===== src/rtl/sha_pkg.sv =====
// Shared definitions for the SHA-256 single-block message feeder.
// Contents: FSM state enum, block/digest widths, pad marker byte, and the
// padding function that turns collected message bytes into a padded block.
package sha_pkg;

  localparam int SHA_BLOCK_BITS  = 512;
  localparam int SHA_DIGEST_BITS = 256;
  localparam logic [7:0] PAD_BYTE = 8'h80;

  typedef enum logic [2:0] {
    IDLE,
    COLLECT,
    DRAIN,
    PAD,
    START,
    WAIT,
    DONE
  } shaState_t;

  // Byte k lives at [511-8k -: 8]. Bytes below count are message data and
  // are kept; byte[count] gets the 0x80 marker; the rest up to byte 55 are
  // zeroed; the last 64 bits carry the message length in bits.
  function automatic logic [SHA_BLOCK_BITS-1:0] padBlock(
    input logic [SHA_BLOCK_BITS-1:0] blk,
    input logic [5:0]                count
  );
    logic [SHA_BLOCK_BITS-1:0] r;
    r = blk;
    for (int k = 0; k < 56; k++) begin
      if (k == int'(count))     r[SHA_BLOCK_BITS-1-8*k -: 8] = PAD_BYTE;
      else if (k > int'(count)) r[SHA_BLOCK_BITS-1-8*k -: 8] = 8'h00;
    end
    r[63:0] = {55'd0, count, 3'b000};
    return r;
  endfunction

endpackage


===== src/rtl/sha_msg_feeder.sv =====
// Collects a byte stream into one SHA-256 block, pads it, starts the SHA
// core, waits (bounded) for completion and holds the digest until taken.
// Ports:
//   clk, n_rst                  clock, async active-low reset
//   byte_in/valid/last/ready    message byte stream (valid/ready handshake)
//   msg_empty                   in IDLE, request hash of a zero-length message
//   sha_msg                     padded block to the SHA core
//   begin_computation           one-cycle start strobe
//   enable_computation          core enable (START and WAIT)
//   computation_complete        core done, sampled only in WAIT
//   sha_output                  core digest, captured on completion
//   digest/digest_valid/ready   captured digest handshake
//   length_error                pulse: message longer than MAX_BYTES
//   timeout_error               pulse: core did not finish in time
module sha_msg_feeder import sha_pkg::*; #(
  parameter int MAX_BYTES      = 55,
  parameter int TIMEOUT_CYCLES = 100
) (
  input  logic                       clk,
  input  logic                       n_rst,
  input  logic [7:0]                 byte_in,
  input  logic                       byte_valid,
  input  logic                       byte_last,
  output logic                       byte_ready,
  input  logic                       msg_empty,
  output logic [SHA_BLOCK_BITS-1:0]  sha_msg,
  output logic                       begin_computation,
  output logic                       enable_computation,
  input  logic                       computation_complete,
  input  logic [SHA_DIGEST_BITS-1:0] sha_output,
  output logic [SHA_DIGEST_BITS-1:0] digest,
  output logic                       digest_valid,
  input  logic                       digest_ready,
  output logic                       length_error,
  output logic                       timeout_error
);

  localparam int TW = $clog2(TIMEOUT_CYCLES + 1);

  shaState_t   state;
  logic [5:0]  count;
  logic [TW-1:0] tcnt;
  logic        xfer;

  // Level outputs are straight decodes of the state register.
  assign byte_ready         = (state == IDLE) || (state == COLLECT) || (state == DRAIN);
  assign begin_computation  = (state == START);
  assign enable_computation = (state == START) || (state == WAIT);
  assign digest_valid       = (state == DONE);
  assign xfer               = byte_valid && byte_ready;

  always_ff @(posedge clk or negedge n_rst) begin
    if (!n_rst) begin
      state         <= IDLE;
      count         <= '0;
      tcnt          <= '0;
      sha_msg       <= '0;
      digest        <= '0;
      length_error  <= 1'b0;
      timeout_error <= 1'b0;
    end else begin
      length_error  <= 1'b0;
      timeout_error <= 1'b0;
      case (state)
        IDLE, COLLECT: begin
          if (xfer) begin
            if (int'(count) == MAX_BYTES) begin
              // Block is full; drop the rest. If this byte already ends the
              // message there is nothing left to drain.
              length_error <= 1'b1;
              if (byte_last) begin
                state   <= IDLE;
                sha_msg <= '0;
                count   <= '0;
              end else begin
                state <= DRAIN;
              end
            end else begin
              sha_msg[SHA_BLOCK_BITS-1-8*int'(count) -: 8] <= byte_in;
              count <= count + 6'd1;
              state <= byte_last ? PAD : COLLECT;
            end
          end else if (state == IDLE && msg_empty) begin
            count <= '0;
            state <= PAD;
          end
        end
        DRAIN: begin
          if (xfer && byte_last) begin
            state   <= IDLE;
            sha_msg <= '0;
            count   <= '0;
          end
        end
        PAD: begin
          sha_msg <= padBlock(sha_msg, count);
          state   <= START;
        end
        START: begin
          // tcnt counts cycles since START, so the timeout pulse lands
          // exactly TIMEOUT_CYCLES cycles after the start strobe.
          tcnt  <= TW'(1);
          state <= WAIT;
        end
        WAIT: begin
          // Completion wins over a timeout in the same cycle.
          if (computation_complete) begin
            digest <= sha_output;
            tcnt   <= '0;
            state  <= DONE;
          end else if (int'(tcnt) >= TIMEOUT_CYCLES - 1) begin
            timeout_error <= 1'b1;
            tcnt    <= '0;
            sha_msg <= '0;
            count   <= '0;
            state   <= IDLE;
          end else begin
            tcnt <= tcnt + TW'(1);
          end
        end
        DONE: begin
          if (digest_ready) begin
            sha_msg <= '0;
            count   <= '0;
            state   <= IDLE;
          end
        end
        default: state <= IDLE;
      endcase
    end
  end

endmodule


===== config.mk =====
export PLATFORM = asap7
export DESIGN_NAME = sha_msg_feeder
export DESIGN_NICKNAME = d
export VERILOG_FILES = /design/src/rtl/sha_pkg.sv /design/src/rtl/sha_msg_feeder.sv
export SDC_FILE = /design/constraint.sdc
export NUM_CORES = 2
export LEC_CHECK = 0
export ABC_AREA = 1
export BUFFER_PORTS_ARGS = -buffer_cell BUFx2_ASAP7_75t_R
export CAP_MARGIN = 0
export CORE_MARGIN = 1
export CORE_UTILIZATION = 51
export CORNER = TC
export CTS_BUF_LIST = BUFx4_ASAP7_75t_R BUFx8_ASAP7_75t_R
export DETAILED_ROUTE_END_ITERATION = 7
export PLACE_DENSITY = 0.86
export SYNTH_ARGS = -nofsm -noshare
export SYNTH_HDL_FRONTEND = slang
export SYNTH_SLANG_ARGS = --single-unit

===== constraint.sdc =====
# times in ps, capacitances in fF
create_clock -name clk -period 430 [get_ports clk]
set_clock_uncertainty 15 [all_clocks]
set_input_delay 43 -clock clk [delete_from_list [all_inputs] [get_ports clk]]
set_output_delay 43 -clock clk [all_outputs]
set_load 3 [all_outputs]

==> impl_results.md <==
- Ys Warns: 1
- CTS tree: built
- Synthesized cell area: 620 um2
- CP Max Fanout: 46
- Slowest cell on crit path: BUFx3
- Final wirelength: 24500 um
- Worst-Margin Slew: 261 ps
- Standard-cell rows: 128
- Cells after Synth: 4526
- Vias: 58612
- RSZ-0062 raised after global routing: yes
- Relative slew slack: 0.184
- Flop and latch count out of synthesis: 779
- Worst Path Arrival: 492 ps
- CP required: 492 ps
- CTS Buffer Depth: 3
- R2R Setup Slk: -0.07 ps
- Fin crit share: 1.00
- Final min period: 430 ps
- Fmax achieved: 2.33 GHz
- PwrDens: 12000 nW/um2
- Synth cell types: 33
- I/O Buffers: 1037
- WS Path Type: flip-flop to flip-flop
- Failing checks: negative setup slack
- Post-DP HPWL: 17600 um
- Vias in the first global route: 50404
- Root Driver: BUFx8
- Avg Synthesized Cell Area: 0.137 um2
- Worst setup margin: -0.0725 ps
- Core Footprint: 1200 um2
- Slowest cell delay on critical path: 70 ps
- Total Routing Usage GR: 0.209
- Sink Count: 779
- Fillers: 5036
- Startpoint Class: flip-flop
- DIE AREA: 1360 um2
- Post-synth top area share: 0.476
- Synth area leaders: DFFASRHQNx1 48%, OAI21x1 18%, INVx1 6.6%
- Ant. Diodes: 0
- Setup-failing EPs final: 1
- RD Place Congestion: 0.736
- Routed vias/inst: 7.73
- Layout overhead on the synthesized area: 33.3%
- First-pass GRT wire length: 33800 um
- Most frequent CP cell: BUFx3
- DR DRC count: 0
- Worst-Skew Late Latency: 102 ps
- Final antenna-violating net count: 0
- Register area: 295 um2
- Status: finished, violations left
- Max-Cap Viols: 0
- Initial drt markers: 1652
- H-tree levels: 3
- Synth area leader: DFFASRHQNx1
- Die height: 36.9 um
- Initial Util: 0.515
- DR WL/cell: 3.23 um
- Slew Limit Fails: 0
- Critical path cell sequence: BUFx6f -> INVx3 -> NAND2x2 -> BUFx3 -> NOR2x1 -> BUFx3 -> BUFx3 -> AND3x1 -> BUFx2 -> AO21x1
- Overflow after GRT: 0
- Final setup TNS: -0.0725 ps
- Top Family by Delay on Critical Path: buffers and inverters
- Layout cell share with drive strength beyond 1: 0.326
- Area of the multi-input gates: 263 um2
- Critical path endpoint category: flip-flop
- Die width: 36.9 um
- Largest net degree at the start of global routing: 117
- I/O pins: 1045
- Nets: 7454
- Worst IR Drop VDD: 7.99 mV
- First-pass DRT Iterations: 5
- Crit path buf inv count: 6
- Total CTS buffers: 94
- Sequential fraction of the synthesis area: 0.476
- Overall power: 9.94 mW
- Hold Crit Class: input port to flip-flop
- Final hold slack: 10.1 ps
- Final Hold Viols: 0
- Static leakage: 648 nW
- Worst-path clk slew: 16 ps
-- through the flow --
stage          cell area (um2)   util  worst slack (ps)  cells
4_1_cts                    824  0.685              1.58   7562
3_5_place_dp               742  0.617             -11.5   6623
2_1_floorplan              654      -              37.8   5310
6_report                   827  0.687           -0.0725   7578
3_3_place_gp               742  0.617             -4.54   6623
5_1_grt                    827  0.687             -3.30   7578
-- metal layers --
| metal | wire (um) | share of wire | global-route usage |
|---|---|---|---|
| M2 | 5840 | 0.24 | 0.413 |
| M3 | 11100 | 0.45 | 0.404 |
| M4 | 5410 | 0.22 | 0.122 |
| M5 | 1940 | 0.079 | 0.0917 |
| M6 | 84 | 0.0034 | 0.00283 |
| M7 | 97 | 0.0040 | 0.00653 |
-- where the power goes --
group | internal (mW) | switching, mW
clock | 1.09 | 0.823
sequential | 2.00 | 0.149
combinational | 1.67 | 4.21
-- sequential cells by signal, indices dropped and copies added, names as in the netlist --
register       flops
timeout_error      1
tcnt               7
state              3
digest           256
sha_msg          505
length_error       1
count              6
-- Yosys cell counts --
cell type and instances:
DFFASRHQNx1 779, INVx3 4, AND2x2 47, OA211x2 1, BUFx6f 12, OR3x1 117, NAND2x2 39, AOI21x1 28
TIEHIx1 1, NOR3x1 10, AO21x1 283, AOI211x1 1, INVx2 13, NOR2x2 17, AND4x1 1, AND3x1 332
BUFx4 1, NAND3x1 94, BUFx2 218, NAND3x2 1, OA21x2 23, AO32x1 1, TIELOx1 1, OR4x1 18
OAI21x1 960, BUFx4f 6, NOR2x1 179, BUFx3 23, INVx1 939, NAND2x1 373, AOI22x1 1, OAI22x1 2
XOR2x2 1
-- cells by family (layout without fill, tap and decap cells) --
logic type / count (synthesis) / count (layout) / share of synthesized area
XOR/XNOR: 1 / 1 / 0.000259
flip-flops: 779 / 779 / 0.476
AO/OA/AOI/OAI: 1300 / 1300 / 0.231
other: 2 / 786 / 0.000141
buffers and inverters: 1216 / 3163 / 0.101
AND/OR/NAND/NOR: 1228 / 1228 / 0.192
-- what timing repair did --
| item | in CTS | in global routing |
|---|---|---|
| endpoints found under the hold margin | 348 | 0 |
| setup endpoints to repair | 243 | 220 |
| hold buffers | 765 | 0 |
| pin swaps | 0 | 9 |
| gates cloned | 0 | 0 |
| setup buffers | 4 | 16 |
-- worst reg2reg max path: cells and delay by family (launching register included) --
kind,cells,stage delay (ps)
AOI/OAI and AO/OA,1,19
buffers and inverters,6,209
and+or+nand+nor,3,100
DFF,1,65
-- area by class of cell --
| type | count | area share |
|---|---|---|
| sequential | 779 | 0.357 |
| multi-input combinational | 2529 | 0.318 |
| inverter | 956 | 0.0510 |
| clock buffer | 151 | 0.0296 |
| tie | 786 | 0.0416 |
| timing repair buffer | 2037 | 0.190 |
| tap | 321 | 0.0113 |
| clock inverter | 19 | 0.00155 |
-- final timing paths --
path                                     startpoint                       end  cells past startpoint
max                            state[2]$_DFFE_PN0P_   digest[111]$_DFFE_PN0P_                     10
max reg2reg                    state[2]$_DFFE_PN0P_   digest[111]$_DFFE_PN0P_                     10
min                                 sha_output[183]   digest[183]$_DFFE_PN0P_                      5
min in group asynchronous                     n_rst  sha_msg[421]$_DFFE_PN0P_                      4
min reg2reg                sha_msg[447]$_DFFE_PN0P_  sha_msg[447]$_DFFE_PN0P_                      1
max in group asynchronous                     n_rst    digest[95]$_DFFE_PN0P_                      4
-- placed cells by master, fill, tap and decap left out, drive strengths merged, types with 95 or more instances in the layout --
| cell | synthesis | final |
|---|---|---|
| BUF | 260 | 2188 |
| INV | 956 | 975 |
| OAI21 | 960 | 960 |
| DFFASRHQN | 779 | 779 |
| TIEHI | 1 | 779 |
| NAND2 | 412 | 412 |
| AND3 | 332 | 332 |
| AO21 | 283 | 283 |
| NOR2 | 196 | 196 |
| OR3 | 117 | 117 |
| NAND3 | 95 | 95 |
(Power assumes the default switching activity.)
